### src/rtl/clock_timekeeper_if.sv
// rtl/clock_timekeeper_if.sv - control, time and display signal bundle for clock_timekeeper
// Purpose: groups the run/load controls and the time/display outputs of the
//          timekeeper so they travel as one port.
// Signals: run, set_en, set_time[23:0], set_pm       (master -> slave)
//          set_err, hh, mm, ss, pm, sec_pulse,
//          tick_led, an[5:0], seg[6:0]               (slave -> master)
interface clock_timekeeper_if;
    logic        run;
    logic        set_en;
    logic [23:0] set_time;
    logic        set_pm;
    logic        set_err;
    logic [7:0]  hh;
    logic [7:0]  mm;
    logic [7:0]  ss;
    logic        pm;
    logic        sec_pulse;
    logic        tick_led;
    logic [5:0]  an;
    logic [6:0]  seg;

    modport master (
        output run, set_en, set_time, set_pm,
        input  set_err, hh, mm, ss, pm, sec_pulse, tick_led, an, seg
    );

    modport slave (
        input  run, set_en, set_time, set_pm,
        output set_err, hh, mm, ss, pm, sec_pulse, tick_led, an, seg
    );
endinterface

### src/rtl/clock_timekeeper.sv
// rtl/clock_timekeeper.sv - HH:MM:SS BCD timekeeper with load and 6-digit display scan
// Purpose: divides clk to a 1 s tick, keeps BCD time (24h or 12h+pm),
//          accepts validated loads and scans an active-low 7-segment display.
// Ports:   clk - system clock
//          rst - asynchronous active-high reset
//          bus - clock_timekeeper_if.slave (run/load in, time/display out)
module clock_timekeeper #(
    parameter int TICK_DIV   = 50000000,
    parameter int SCAN_DIV   = 50000,
    parameter bit MODE_12H   = 1'b0,
    parameter bit BLANK_LEAD = 1'b0
) (
    input  logic              clk,
    input  logic              rst,
    clock_timekeeper_if.slave bus
);
    localparam int PW = (TICK_DIV > 1) ? $clog2(TICK_DIV) : 1;
    localparam int SW = (SCAN_DIV > 1) ? $clog2(SCAN_DIV) : 1;
    localparam logic [PW-1:0] PRESC_MAX = PW'(TICK_DIV - 1);
    localparam logic [SW-1:0] SCAN_MAX  = SW'(SCAN_DIV - 1);
    localparam logic [23:0]   RST_TIME  = MODE_12H ? 24'h120000 : 24'h000000;

    // Digit 0 = ss_lo ... digit 5 = hh_hi: same order as set_time nibbles and scan index.
    logic [5:0][3:0] dig_q, dig_d;
    logic [PW-1:0]   presc_q, presc_d;
    logic [SW-1:0]   scan_q, scan_d;
    logic [2:0]      idx_q, idx_d;
    logic            pm_q, pm_d;
    logic            sec_pulse_q, sec_pulse_d;
    logic            set_err_q, set_err_d;
    logic            tick_led_q, tick_led_d;
    logic [5:0]      an_q, an_d;
    logic [6:0]      seg_q, seg_d;
    logic            tick;
    logic            load_ok;
    logic            carry;

    function automatic logic time_valid(input logic [23:0] t);
        logic ok;
        ok = 1'b1;
        for (int i = 0; i < 6; i++) begin
            if (t[i*4 +: 4] > 4'd9) ok = 1'b0;
        end
        if (t[7:4] > 4'd5 || t[15:12] > 4'd5) ok = 1'b0;
        if (MODE_12H) begin
            if (!((t[23:20] == 4'd0 && t[19:16] != 4'd0) ||
                  (t[23:20] == 4'd1 && t[19:16] <= 4'd2))) ok = 1'b0;
        end else begin
            if (!(t[23:20] < 4'd2 || (t[23:20] == 4'd2 && t[19:16] <= 4'd3))) ok = 1'b0;
        end
        return ok;
    endfunction

    function automatic logic [6:0] seg_code(input logic [3:0] d);
        case (d)
            4'd0:    return 7'b1000000;
            4'd1:    return 7'b1111001;
            4'd2:    return 7'b0100100;
            4'd3:    return 7'b0110000;
            4'd4:    return 7'b0011001;
            4'd5:    return 7'b0010010;
            4'd6:    return 7'b0000010;
            4'd7:    return 7'b1111000;
            4'd8:    return 7'b0000000;
            4'd9:    return 7'b0010000;
            default: return 7'b1111111;
        endcase
    endfunction

    assign tick    = bus.run && (presc_q == PRESC_MAX);
    assign load_ok = bus.set_en && time_valid(bus.set_time);

    always_comb begin
        presc_d     = presc_q;
        dig_d       = dig_q;
        pm_d        = pm_q;
        sec_pulse_d = 1'b0;
        set_err_d   = 1'b0;
        tick_led_d  = tick_led_q;
        carry       = 1'b1;

        if (bus.run) presc_d = tick ? '0 : presc_q + PW'(1);

        // A valid load wins over a coincident tick and restarts the second.
        if (load_ok) begin
            dig_d   = bus.set_time;
            pm_d    = MODE_12H ? bus.set_pm : 1'b0;
            presc_d = '0;
        end else if (tick) begin
            sec_pulse_d = 1'b1;
            tick_led_d  = ~tick_led_q;
            // Seconds and minutes: odd digits wrap after 5, even after 9.
            for (int i = 0; i < 4; i++) begin
                if (carry) begin
                    if (dig_q[i] == ((i % 2 == 1) ? 4'd5 : 4'd9)) begin
                        dig_d[i] = 4'd0;
                    end else begin
                        dig_d[i] = dig_q[i] + 4'd1;
                        carry    = 1'b0;
                    end
                end
            end
            if (carry) begin
                if (MODE_12H) begin
                    if (dig_q[5] == 4'd1 && dig_q[4] == 4'd1) begin
                        dig_d[5] = 4'd1;
                        dig_d[4] = 4'd2;
                        pm_d     = ~pm_q;
                    end else if (dig_q[5] == 4'd1 && dig_q[4] == 4'd2) begin
                        dig_d[5] = 4'd0;
                        dig_d[4] = 4'd1;
                    end else if (dig_q[4] == 4'd9) begin
                        dig_d[5] = dig_q[5] + 4'd1;
                        dig_d[4] = 4'd0;
                    end else begin
                        dig_d[4] = dig_q[4] + 4'd1;
                    end
                end else begin
                    if (dig_q[5] == 4'd2 && dig_q[4] == 4'd3) begin
                        dig_d[5] = 4'd0;
                        dig_d[4] = 4'd0;
                    end else if (dig_q[4] == 4'd9) begin
                        dig_d[5] = dig_q[5] + 4'd1;
                        dig_d[4] = 4'd0;
                    end else begin
                        dig_d[4] = dig_q[4] + 4'd1;
                    end
                end
            end
        end

        if (bus.set_en && !load_ok) set_err_d = 1'b1;
    end

    // an and seg are computed from next-state index and next-state time so both
    // land on the same edge and always describe the same digit.
    always_comb begin
        scan_d = (scan_q == SCAN_MAX) ? '0 : scan_q + SW'(1);
        idx_d  = idx_q;
        if (scan_q == SCAN_MAX) idx_d = (idx_q == 3'd5) ? 3'd0 : idx_q + 3'd1;
        an_d = ~(6'b000001 << idx_d);
        if (BLANK_LEAD && idx_d == 3'd5 && dig_d[5] == 4'd0) seg_d = 7'b1111111;
        else seg_d = seg_code(dig_d[idx_d]);
    end

    always_ff @(posedge clk or posedge rst) begin
        if (rst) begin
            dig_q       <= RST_TIME;
            presc_q     <= '0;
            scan_q      <= '0;
            idx_q       <= 3'd0;
            pm_q        <= 1'b0;
            sec_pulse_q <= 1'b0;
            set_err_q   <= 1'b0;
            tick_led_q  <= 1'b0;
            an_q        <= 6'b111110;
            seg_q       <= 7'b1000000;
        end else begin
            dig_q       <= dig_d;
            presc_q     <= presc_d;
            scan_q      <= scan_d;
            idx_q       <= idx_d;
            pm_q        <= pm_d;
            sec_pulse_q <= sec_pulse_d;
            set_err_q   <= set_err_d;
            tick_led_q  <= tick_led_d;
            an_q        <= an_d;
            seg_q       <= seg_d;
        end
    end

    assign bus.hh        = {dig_q[5], dig_q[4]};
    assign bus.mm        = {dig_q[3], dig_q[2]};
    assign bus.ss        = {dig_q[1], dig_q[0]};
    assign bus.pm        = pm_q;
    assign bus.sec_pulse = sec_pulse_q;
    assign bus.set_err   = set_err_q;
    assign bus.tick_led  = tick_led_q;
    assign bus.an        = an_q;
    assign bus.seg       = seg_q;
endmodule

### src/flat_wrapper.sv
// flat-port wrapper written by rule: the top's interface ports become plain ports
module clock_timekeeper_flat 
#(
    parameter int TICK_DIV   = 50000000,
    parameter int SCAN_DIV   = 50000,
    parameter bit MODE_12H   = 1'b0,
    parameter bit BLANK_LEAD = 1'b0
)
  (clk, rst, bus_run, bus_set_en, bus_set_time, bus_set_pm, bus_set_err, bus_hh, bus_mm, bus_ss, bus_pm, bus_sec_pulse, bus_tick_led, bus_an, bus_seg);
  clock_timekeeper_if bus_i ();
  input  logic clk;
  input  logic rst;
  input wire logic [$bits(bus_i.run)-1:0] bus_run;
  input wire logic [$bits(bus_i.set_en)-1:0] bus_set_en;
  input wire logic [$bits(bus_i.set_time)-1:0] bus_set_time;
  input wire logic [$bits(bus_i.set_pm)-1:0] bus_set_pm;
  output wire logic [$bits(bus_i.set_err)-1:0] bus_set_err;
  output wire logic [$bits(bus_i.hh)-1:0] bus_hh;
  output wire logic [$bits(bus_i.mm)-1:0] bus_mm;
  output wire logic [$bits(bus_i.ss)-1:0] bus_ss;
  output wire logic [$bits(bus_i.pm)-1:0] bus_pm;
  output wire logic [$bits(bus_i.sec_pulse)-1:0] bus_sec_pulse;
  output wire logic [$bits(bus_i.tick_led)-1:0] bus_tick_led;
  output wire logic [$bits(bus_i.an)-1:0] bus_an;
  output wire logic [$bits(bus_i.seg)-1:0] bus_seg;
  assign bus_i.run = bus_run;
  assign bus_i.set_en = bus_set_en;
  assign bus_i.set_time = bus_set_time;
  assign bus_i.set_pm = bus_set_pm;
  assign bus_set_err = bus_i.set_err;
  assign bus_hh = bus_i.hh;
  assign bus_mm = bus_i.mm;
  assign bus_ss = bus_i.ss;
  assign bus_pm = bus_i.pm;
  assign bus_sec_pulse = bus_i.sec_pulse;
  assign bus_tick_led = bus_i.tick_led;
  assign bus_an = bus_i.an;
  assign bus_seg = bus_i.seg;
  clock_timekeeper #(.TICK_DIV(TICK_DIV), .SCAN_DIV(SCAN_DIV), .MODE_12H(MODE_12H), .BLANK_LEAD(BLANK_LEAD)) u_core (.clk(clk), .rst(rst), .bus(bus_i));
endmodule
### config.mk
export PLATFORM = ihp-sg13g2
export DESIGN_NAME = clock_timekeeper_flat
export DESIGN_NICKNAME = d
export VERILOG_FILES = /design/src/rtl/clock_timekeeper_if.sv /design/src/rtl/clock_timekeeper.sv /design/src/flat_wrapper.sv
export SDC_FILE = /design/constraint.sdc
export NUM_CORES = 1
export LEC_CHECK = 0
export BUFFER_PORTS_ARGS = -buffer_cell sg13g2_buf_2
export CAP_MARGIN = 10
export CORE_MARGIN = 35
export CORE_UTILIZATION = 58
export CTS_CLUSTER_SIZE = 4
export DETAILED_ROUTE_END_ITERATION = 6
export GPL_ROUTABILITY_DRIVEN = 0
export GPL_TIMING_DRIVEN = 0
export PLACE_DENSITY = 0.82
export SLEW_MARGIN = 20
export SYNTH_ARGS = -nofsm -noshare
export SYNTH_HDL_FRONTEND = slang
export SYNTH_SLANG_ARGS = --single-unit
### constraint.sdc
create_clock -name clk -period 2.85 [get_ports clk]
set_clock_uncertainty 0.05 [all_clocks]
set_input_delay 0.1425 -clock clk [delete_from_list [all_inputs] [get_ports clk]]
set_output_delay 0.1425 -clock clk [all_outputs]
set_load 0.05 [all_outputs]
# Word level (Yosys, flattened, before mapping)
# Memories as Yosys holds them, arrays and structs flattened. A register that Yosys moved wholly into a read port is not among the register bits.
# Cells that the tools add are included.
[totals]
register_bits = 78
latchBits = 0
ramBits = 0
mem_bits_ro = 112
out_inout_bits = 41
word_cells = 106
n_memories = 1
[op_classes]
n_addsub = 9
mul = 0
div = 0
order_cmp = 11
n_eq_ne = 11
shift = 1
n_mux = 47
bitwise_logic = 3
reduce_logical = 10
[memory_table]
columns = ["name", "words", "word_bits", "read_ports", "rd_ports_with_merged_regs", "write_ports", "line", "text"]
rows = [
  ["(name not given)", 16, 7, 1, 1, 0, "clock_timekeeper.sv:55", "case (d)"],
]
[ops]
columns = ["op", "n"]
rows = [
  ["$mux 26", 3],
  ["$mux 24", 2],
  ["$mux 4", 10],
  ["$add 26x1->26 const B", 1],
  ["$eq 26x26->1 const B", 1],
  ["$mux 1", 26],
  ["$add 4x1->4 const B", 6],
  ["$gt 4x4->1 const B", 6],
  ["$add 16x1->16 const B", 1],
  ["$eq 16x16->1 const B", 1],
  ["$mux 16", 1],
  ["$mux 8", 2],
  ["$bmux 4 s3", 1],
  ["$eq 4x2->1 const B", 3],
  ["$eq 4x4->1 const B", 3],
  ["$eq 4x3->1 const B", 2],
  ["$gt 4x3->1 const B", 2],
  ["$mux 3", 2],
  ["$not 6->6", 1],
  ["$shl 1x3->6 const A", 1],
  ["$logic_and 1x1->1", 5],
  ["$le 4x2->1 const B", 1],
  ["$lt 3x4->1 const B", 1],
  ["$lt 4x2->1 const B", 1],
  ["7 further kinds", 9],
]

# Logic depth before layout (Yosys ltp)
# Gate-level depths: netlist of run 1.
[logic_depth]
ltp_word = 25
ltp_mapped = 13
depth_no_buf = 9

# Worst setup path after synthesis of run 1
# No wires, ideal clock.
[synth_path]
path_type = "register to register"
startpoint = "register u_core.dig_q, in the netlist u_core.bus.ss[3]"
endpoint = "register u_core.seg_q[3], in the netlist u_core.bus.seg[3]"
t_arrival_ps = 1877
slack_ps = 801
path_stages_with_launch = 11
path_cell_list = "dfrbpq_1 -> nor2b_1 -> nand3_1 -> nor4_2 -> buf_8 -> a221oi_1 -> or4_1 -> a22oi_1 -> nand4_1 -> or4_1 -> nand4_1"
[synth_lines]
columns = ["item", "line", "text"]
rows = [
  ["start: declaration", "clock_timekeeper.sv:24", "logic [5:0][3:0] dig_q, dig_d;"],
  ["start signal: assignment", "clock_timekeeper.sv:159", "dig_q <= dig_d;"],
  ["end: declaration", "clock_timekeeper.sv:33", "logic [6:0] seg_q, seg_d;"],
]

==> impl_metrics.yaml, run 1 <==
cts:
  cts_resized: 0
  clock_tree.buffer_depth: 2
  cts.sink_count: 85
  clkLatencyLatePin_ps: 350
  postCtsSetupBuffers: 0
  cts_made_buffers: 17
  cts_tree: "done"
  cts.htree.levels: 4
  clk_pin_slew_ps: 40
  root_buffer: "buf_4"
  hold_buffers: 17
placed_design:
  dpl.hpwl_um: 16200
  port_buffers: 66
  place_area_um2: 9670
  placed_cells: 666
  post-place-ws_ps: 256
synthesis:
  yosysSeqAreaShare_pct: 47.0
  synthFlopType: "dfrbpq_1"
  synthTopCellsByCount: "dfrbpq_1 (85), nor2_1 (56), nand2_1 (44)"
  ys_ff_latch: 85
  syn_nets: 600
  yosys_warnings: 1
  synth_most_common_cell: "dfrbpq_1"
  synth.distinct_cells: 32
  synth_top_area_share_pct: 47.0
  avgSynthCellArea_um2: 15.5
  synth_cells: 571
  syn_area_um2: 8860
  yosysTopAreaCell: "dfrbpq_1"
  synth_area_leaders: "dfrbpq_1 (47%), nor2_1 (4.6%), nand2_1 (3.6%)"
timing:
  hold_viol: 0
  setup_tns_ps: 0
  min_period_ps: 2720
  timing.final.ws_setup_ps: 130
  setup_violations: 0
  post-route-period-util_pct: 95.4
  slew_headroom_pct: 82.7
  tightest_slew_ps: 434
  rsz0062_at_grt: "no"
  fmax_ghz: 0.368
  drv_slew: 0
  drv_fanout: 1
job:
  drv_cap: 0
setup_path:
  path_class: "register to register"
  critical_path_arrival_ps: 2900
  critPathSlowestCell: "nand4_1"
  cp_slowest_stage_delay_ps: 310
  cpMostUsedCell: "nand4_1"
  rr_startpoint: "u_core.presc_q[3]"
  cp_top_family: "simple AND/OR/NAND/NOR gates"
  path_buf_inv: 3
  crit_path_start: "u_core.presc_q[3]"
  cp_cell_sequence: "nand4_1, or3_1, buf_4, nor4_2, buf_8, buf_1, a221oi_1, or4_1, a22oi_1, nand4_1, or4_1, nand4_1"
  crit_required_ps: 3030
  crit_path_start_kind: "register"
  cp_max_fo: 8
  r2r_cells: 12
  cp.depth: 12
  cp-end-kind: "register"
power_and_ir_drop:
  comb_power_share_pct: 10.7
  power_w: 0.00282
  switchingPower_w: 0.000567
  power.density_nw_per_um2: 271
  power_frac_seq_pct: 62.3
  p_leak_nw: 314
  sw_frac_of_total_pct: 20.1
  p_int_w: 0.00225
  vdd_ir_drop_max_uv: 5330
  power.share.clock_pct: 27.0
final_layout:
  layout-drive-gt1-share_pct: 12.6
  antenna_cells: 0
  final_area_um2: 10400
  syn_to_final_growth_pct: 17.5
  nets: 732
  layout.cells.non_filler: 712
grt:
  grt_first_pass_wirelength_um: 31600
  grt_pass1_vias: 4633
  antenna_found_initial: 0
  grt_max_degree: 17
  track_usage_pct: 7.37
  gr-total-overflow: 0
floorplan:
  placeableCoreArea_um2: 14500
  ios: 70
  die_h_um: 194
  die_w_um: 194
  die_area_um2: 37500
  start_util_pct: 61.3
  rows: 31
  tapCellCount: 0
detailed_routing:
  via_per_inst: 6.71
  dr.pass1.iters: 5
  wl_per_cell_um: 28.9
  drc: 0
  antenna_left: 0
  drt-total-wl_um: 20600
  drt_iter0_markers: 349
  vias: 4779
hold_path:
  holdPathStages: 3
  min-delay-path-class: "input pin to register"
  hp-start: "bus_set_time[6]"
outcome:
  outcome: "finished with violations"
  violations: "fanout limit"
[power by group through the flow]
| stage | logic [W] | registers [W] | clock network [W] |
|---|---|---|---|
| after CTS | 0.000302 | 0.00175 | 0.000766 |
| after global routing | 0.000326 | 0.00176 | 0.000814 |
| after floorplan | 0.000134 | 0.00182 | 0 |
| final | 0.000300 | 0.00176 | 0.000761 |
| after detailed placement | 0.000285 | 0.00177 | 0 |
| after global placement | 0.000271 | 0.00177 | 0 |
[layout by cell type, fill, tap and decap left out, types with 6 or more instances in the layout]
cell type	n
a21oi_1	28
a221oi_1	11
a22oi_1	18
and2_1	26
and4_1	18
buf_1	62
buf_2	68
buf_8	17
dfrbpq_1	85
dlygate4sd3_1	18
inv_1	49
nand2_1	44
nand2b_1	7
nand3_1	30
nand3b_1	6
nand4_1	24
nor2_1	56
nor2b_1	15
nor3_1	17
nor4_1	14
o21ai_1	25
xnor2_1	18
xor2_1	22
[path summary, 6_finish.rpt]
check | slack (ps) | to
max | 130 | u_core.bus.seg[3]
min | 40 | u_core.bus.ss[6]
max reg2reg | 130 | u_core.bus.seg[3]
min reg2reg | 240 | u_core.bus.tick_led
max in group asynchronous | 1690 | u_core.presc_q[4]
min in group asynchronous | 230 | u_core.presc_q[7]
[final cells by class]
| type | count | area, µm² |
|---|---|---|
| inverter | 38 | 207 |
| tie | 1 | 7.26 |
| buffer | 37 | 296 |
| clock buffer | 17 | 392 |
| fill | 677 | 4040 |
| clock inverter | 11 | 59.9 |
| sequential | 85 | 4160 |
| timing repair buffer | 113 | 1100 |
| multi-input combinational | 410 | 4190 |
[through the flow]
step	util, %	hold slack (ps)
after detailed placement	66.9	220
after floorplan	-	179
final	72.1	40.3
after CTS	72.0	16.9
after global placement	65.5	216
after global routing	72.1	12.7
[per-layer routing]
metal | wire length, µm | global-route usage (%) | share of wire (%) | vias to the layer above
Metal5 | 0 | 0 | 0 | -
Metal4 | 1180 | 0.165 | 5.7 | 0
Metal3 | 9350 | 11.7 | 45 | 208
Metal2 | 10000 | 18.3 | 49 | 2247
Metal1 | - | - | - | 2324
[registers in the layout, indices dropped and copies added, names as in the netlist]
signal,count
u_core.bus.sec_pulse,1
u_core.scan_q,16
u_core.bus.an,6
u_core.bus.hh,8
u_core.bus.set_err,1
u_core.bus.tick_led,1
u_core.bus.ss,8
u_core.bus.seg,7
u_core.bus.mm,8
u_core.presc_q,26
u_core.idx_q,3
[cells by family after synthesis]
logic type / Yosys count / synth area share [%]
simple gates: 279 / 29.7
buf+inv: 75 / 5.67
compound gates: 86 / 10.0
flops: 85 / 47.0
xor+xnor: 40 / 6.55
other cells: 1 / 0.0819
mux: 5 / 1.02
[worst register-to-register path, stage by stage, from the launching register on]
cell	delay [ps]
dfrbpq_1	230
nand4_1	290
or3_1	210
buf_4	100
nor4_2	270
buf_8	150
buf_1	180
a221oi_1	120
or4_1	240
a22oi_1	140
nand4_1	310
or4_1	270
nand4_1	60
No activity file was read; power rests on OpenSTA's default activity.
==> run 2, diff against run 1 <==
CORE_UTILIZATION = 53   (was 58)
CTS_CLUSTER_SIZE = 8   (was 4)
PLACE_DENSITY = 0.79   (was 0.82)
clock period = 2.3 ns   (was 2.85 ns; I/O delays follow)
==> impl_metrics.yaml, run 2 (synthesis gave the netlist of run 1 again) <==
outcome:
  outcome: "finished with violations"
  violations: "fanout limit"
setup_path:
  path_buf_inv: 9
  critPathSlowestCell: "dlygate4sd3_1"
  cp-end-kind: "register"
  cp.depth: 16
  cp_cell_sequence: "dlygate4sd3_1, buf_2, and4_1, nand4_1, buf_1, buf_1, buf_2, buf_1, buf_2, and2_1, nand3_1, nand4_1, buf_2, buf_4, o21ai_1, nand4_1"
  crit_path_start_kind: "input pin"
  cp_slowest_stage_delay_ps: 350
  critical_path_arrival_ps: 2390
  path_class: "input pin to register"
  cp_max_fo: 8
  crit_required_ps: 2460
  r2r_cells: 12
  cpMostUsedCell: "buf_2"
  cp_top_family: "buffers and inverters"
timing:
  drv_slew: 0
  min_period_ps: 2230
  hold_ws_ps: 41.3
  setup_tns_ps: 0
  hold_viol: 0
  fmax_ghz: 0.448
  post-route-period-util_pct: 97.0
  setup_violations: 0
  tightest_slew_ps: 383
  drv_fanout: 1
  slew_headroom_pct: 84.7
detailed_routing:
  wl_metal2_um: 10300
  routed-wl-metal4_um: 1210
  drc: 0
  drt_iter0_markers: 352
  antenna_left: 0
  via_per_inst: 6.68
  dr.pass1.iters: 5
  drt-total-wl_um: 21600
  vias: 4983
  metal3_length_um: 10100
  maxUsedRoutingLayer: "Metal5"
  wl_per_cell_um: 29.0
final_layout:
  regArea_um2: 4170
  n_fill_cell: 785
  nets: 766
  final_cell_mix: "dfrbpq_1 (81), buf_1 (80), buf_2 (76), nor2_1 (55), inv_1 (49)"
  reg.largest.list: "u_core.presc_q (26), u_core.scan_q (16)"
  antenna_cells: 0
  multi_input_area_um2: 4290
  syn_to_final_growth_pct: 22.4
  largest_reg_flops: 26
  layout-drive-gt1-share_pct: 16.6
  top_register: "u_core.presc_q"
  layout.cells.non_filler: 746
  layout_commonest_cell: "dfrbpq_1"
floorplan:
  die_w_um: 199
  start_util_pct: 55.0
  rows: 33
  ios: 70
  die_area_um2: 39700
  die_h_um: 199
  placeableCoreArea_um2: 16100
  tapCellCount: 0
cts:
  cts.htree.levels: 4
  cts.sink_count: 85
  root_buffer: "buf_4"
  cts_tree: "done"
  clkLatencyLatePin_ps: 340
  clk_pin_slew_ps: 40
  cts_made_buffers: 17
  clock_tree.buffer_depth: 2
grt:
  gr-total-overflow: 0
  grt_pass1_vias: 4754
  grt_max_degree: 17
  track_usage_pct: 7.04
  antenna_found_initial: 0
  grt_first_pass_wirelength_um: 32200
power_and_ir_drop:
  power.density_nw_per_um2: 324
  vdd_ir_drop_max_uv: 8170
  p_leak_nw: 392
  power_w: 0.00352
job:
  drv_cap: 0
placed_design:
  port_buffers: 66
  dpl.hpwl_um: 16300
  placed_cells: 665
hold_path:
  holdPathStages: 3
  min-delay-path-class: "input pin to register"
==> run 2: layer usage <==
layer	global-route usage, %	up-vias
Metal4	0.122	4
Metal1	-	2402
Metal5	0	-
Metal3	11.7	215
Metal2	16.9	2362
==> run 2: final cells by class <==
| type | instances | area share, % |
|---|---|---|
| Buffer | 33 | 2.49 |
| Inverter | 38 | 1.91 |
| Sequential cell | 85 | 38.5 |
| Timing Repair Buffer | 151 | 13.4 |
| Clock buffer | 17 | 3.61 |
| Tie cell | 1 | 0.0669 |
| Multi-Input combinational cell | 410 | 39.5 |
| Clock inverter | 11 | 0.552 |
==> run 2: worst paths after layout <==
check                             startpoint  slack (ps)            endpoint
min                         bus_set_time[20]          40    u_core.bus.hh[4]
min in group asynchronous                rst         140    u_core.bus.ss[7]
min reg2reg                 u_core.scan_q[0]         230    u_core.scan_q[0]
max                               bus_set_en          70   u_core.bus.seg[3]
max reg2reg                u_core.presc_q[1]          80   u_core.bus.seg[6]
max in group asynchronous                rst        1450  u_core.presc_q[20]
==> run 2: per-stage QoR <==
stage / util (%) / setup WS (ps) / instance area [µm²]
4_1_cts: 65.9 / 2.70 / 10600
6_report: 67.3 / 69.3 / 10800
3_5_place_dp: 60.0 / -293 / 9670
2_1_floorplan: - / 251 / 8860
5_1_grt: 67.3 / -93.9 / 10800
3_3_place_gp: 58.7 / -145 / 9460
==> run 2: what timing repair did <==
| item | 4_1_cts | 5_1_grt |
|---|---|---|
| setup buffers | 16 | 21 |
| hold endpoints to repair | 20 | 0 |
| hold buffers | 20 | 0 |
| pin swaps | 8 | 19 |
| gates resized for setup | 9 | 23 |
| endpoints found under the setup margin | 7 | 7 |
==> run 2: worst reg2reg max path: stages, from the launching register on <==
cell and delay [ps]:
dfrbpq_1 200, nand3_1 150, or3_1 190, buf_4 110, nor4_2 200, buf_8 120
buf_4 110, a221oi_1 70, or4_1 190, a22oi_1 150, and4_2 260, o21ai_1 80
a221oi_1 200
==> run 2: power by group <==
group,switching [W],total [W],internal (W)
combinational,0.000241,0.000397,0.000156
clock,0.000400,0.000940,0.000539
sequential,0.0000677,0.00218,0.00211
total,0.000709,0.00352,0.00281
==> run 3, diff against run 2 <==
PLACE_DENSITY = 0.83   (was 0.79)
==> impl_metrics.yaml, run 3 (synthesis gave the netlist of run 1 again) <==
power_and_ir_drop:
  p_leak_nw: 402
  vdd_ir_drop_max_uv: 13900
  sw_frac_of_total_pct: 20.0
  switchingPower_w: 0.000699
  power_frac_seq_pct: 62.3
  power.density_nw_per_um2: 323
  power.share.clock_pct: 26.6
  p_int_w: 0.00280
  comb_power_share_pct: 11.1
timing:
  fmax_ghz: 0.447
  post-route-period-util_pct: 97.4
  drv_fanout: 1
  min_period_ps: 2240
  setup_tns_ps: 0
  drv_slew: 0
  tightest_slew_ps: 329
  setup_violations: 0
  hold_viol: 0
  slew_headroom_pct: 86.9
final_layout:
  regArea_um2: 4170
  layout-drive-gt1-share_pct: 17.1
  reg.largest.list: "u_core.presc_q (26), u_core.scan_q (16)"
  top_register: "u_core.presc_q"
  largest_reg_flops: 26
  final_area_um2: 10800
  multi_input_area_um2: 4290
  syn_to_final_growth_pct: 22.3
  final_core_util_pct: 67.3
  layout_commonest_cell: "buf_2"
  nets: 767
  n_fill_cell: 738
  antenna_cells: 0
  final_cell_mix: "buf_2 (81), dfrbpq_1 (80), buf_1 (79), nor2_1 (55), inv_1 (49)"
setup_path:
  r2r_cells: 13
  reg2reg_slack_ps: 110
  cp_slowest_stage_delay_ps: 360
  critPathSlowestCell: "dlygate4sd3_1"
  cp-endpoint: "u_core.bus.seg[3]"
  crit_path_start: "bus_set_time[5]"
  r2r-end: "u_core.bus.seg[3]"
  path_class: "input pin to register"
  crit_required_ps: 2460
  cp_cell_sequence: "dlygate4sd3_1, buf_2, a221oi_1, buf_1, buf_1, buf_1, buf_1, buf_1, buf_1, buf_1, and2_2, a221oi_1, or4_1, a22oi_1, nand4_1, buf_2, or4_1, nand4_1"
  cp_max_fo: 6
  cp-end-kind: "register"
  critical_path_arrival_ps: 2400
  crit_path_start_kind: "input pin"
  rr_startpoint: "u_core.bus.ss[0]"
  cpMostUsedCell: "buf_1"
job:
  drv_cap: 0
cts:
  cts.htree.levels: 4
  cts.sink_count: 85
  clock_tree.buffer_depth: 2
  clkLatencyLatePin_ps: 340
  cts_tree: "done"
  root_buffer: "buf_4"
  cts_made_buffers: 17
  clk_pin_slew_ps: 30
outcome:
  outcome: "finished with violations"
  violations: "fanout limit"
detailed_routing:
  dr.pass1.iters: 4
  antenna_left: 0
  drt-total-wl_um: 21300
  vias: 4958
  drc: 0
  via_per_inst: 6.64
  wl_per_cell_um: 28.5
  drt_iter0_markers: 437
floorplan:
  ios: 70
  die_area_um2: 39700
  start_util_pct: 55.0
  rows: 33
  die_h_um: 199
  die_w_um: 199
  placeableCoreArea_um2: 16100
  tapCellCount: 0
grt:
  gr-total-overflow: 0
  grt_pass1_vias: 4765
  grt_max_degree: 17
  grt_first_pass_wirelength_um: 31900
  antenna_found_initial: 0
  track_usage_pct: 6.93
placed_design:
  place_area_um2: 9670
  dpl.hpwl_um: 16200
  port_buffers: 66
hold_path:
  min-delay-path-class: "input pin to register"
-- run 3: what timing repair did --
item / CTS / global route
endpoints found under the hold margin: 18 / 0
setup buffers: 12 / 27
hold buffers: 18 / 0
endpoints found under the setup margin: 7 / 7
pin swaps: 10 / 21
resized for setup: 6 / 27
-- run 3: worst min-delay path by stage --
stage / end / start / cells past startpoint / slack [ps]
after floorplan: u_core.bus.set_err / bus_set_en / 1 / 150
after global placement: u_core.bus.tick_led / u_core.bus.tick_led / 1 / 220
after detailed placement: u_core.bus.tick_led / u_core.bus.tick_led / 1 / 220
after CTS: u_core.bus.ss[3] / bus_set_time[3] / 3 / 5
after global routing: u_core.bus.ss[3] / bus_set_time[3] / 3 / 9
final: u_core.bus.ss[3] / bus_set_time[3] / 3 / 30
-- run 3: cell type report --
type                       instances  share of cell area [%]
clock buffer                      17                    3.61
timing repair buffer             152                    13.3
buffer                            33                    2.49
inverter                          38                    1.91
multi-input combinational        410                    39.6
sequential                        85                    38.5
clock inverter                    11                   0.552
tie                                1                  0.0669
-- run 3: metrics by stage --
stage          cells  hold slack [ps]  total power, W  setup slack (ps)
3_3_place_gp     637              218         0.00253              -106
6_report         747             30.2         0.00350              60.9
3_5_place_dp     666              222         0.00255              -313
2_1_floorplan    571              152         0.00242               251
5_1_grt          747             9.42         0.00361             -29.3
4_1_cts          724             5.18         0.00350              7.94
-- run 3: power by group through the flow --
| stage | Sequential (W) | Clock (W) | Combinational (W) |
|---|---|---|---|
| 2_1_floorplan | 0.00226 | 0 | 0.000166 |
| 3_3_place_gp | 0.00220 | 0 | 0.000337 |
| 3_5_place_dp | 0.00219 | 0 | 0.000354 |
| 4_1_cts | 0.00217 | 0.000943 | 0.000379 |
| 5_1_grt | 0.00219 | 0.00100 | 0.000420 |
| 6_report | 0.00218 | 0.000933 | 0.000388 |
-- run 3: critical path, delay by kind of cell --
family,cells,cell delay [ps]
buffers and inverters,10,1100
AND/OR/NAND/NOR,5,730
AO/OA/AOI/OAI,3,450
-- run 3: routing by layer --
metal	wire [µm]	global-route usage [%]
Metal2	10100	16.8
Metal3	9620	11.2
Metal5	4	0
Metal4	1530	0.254
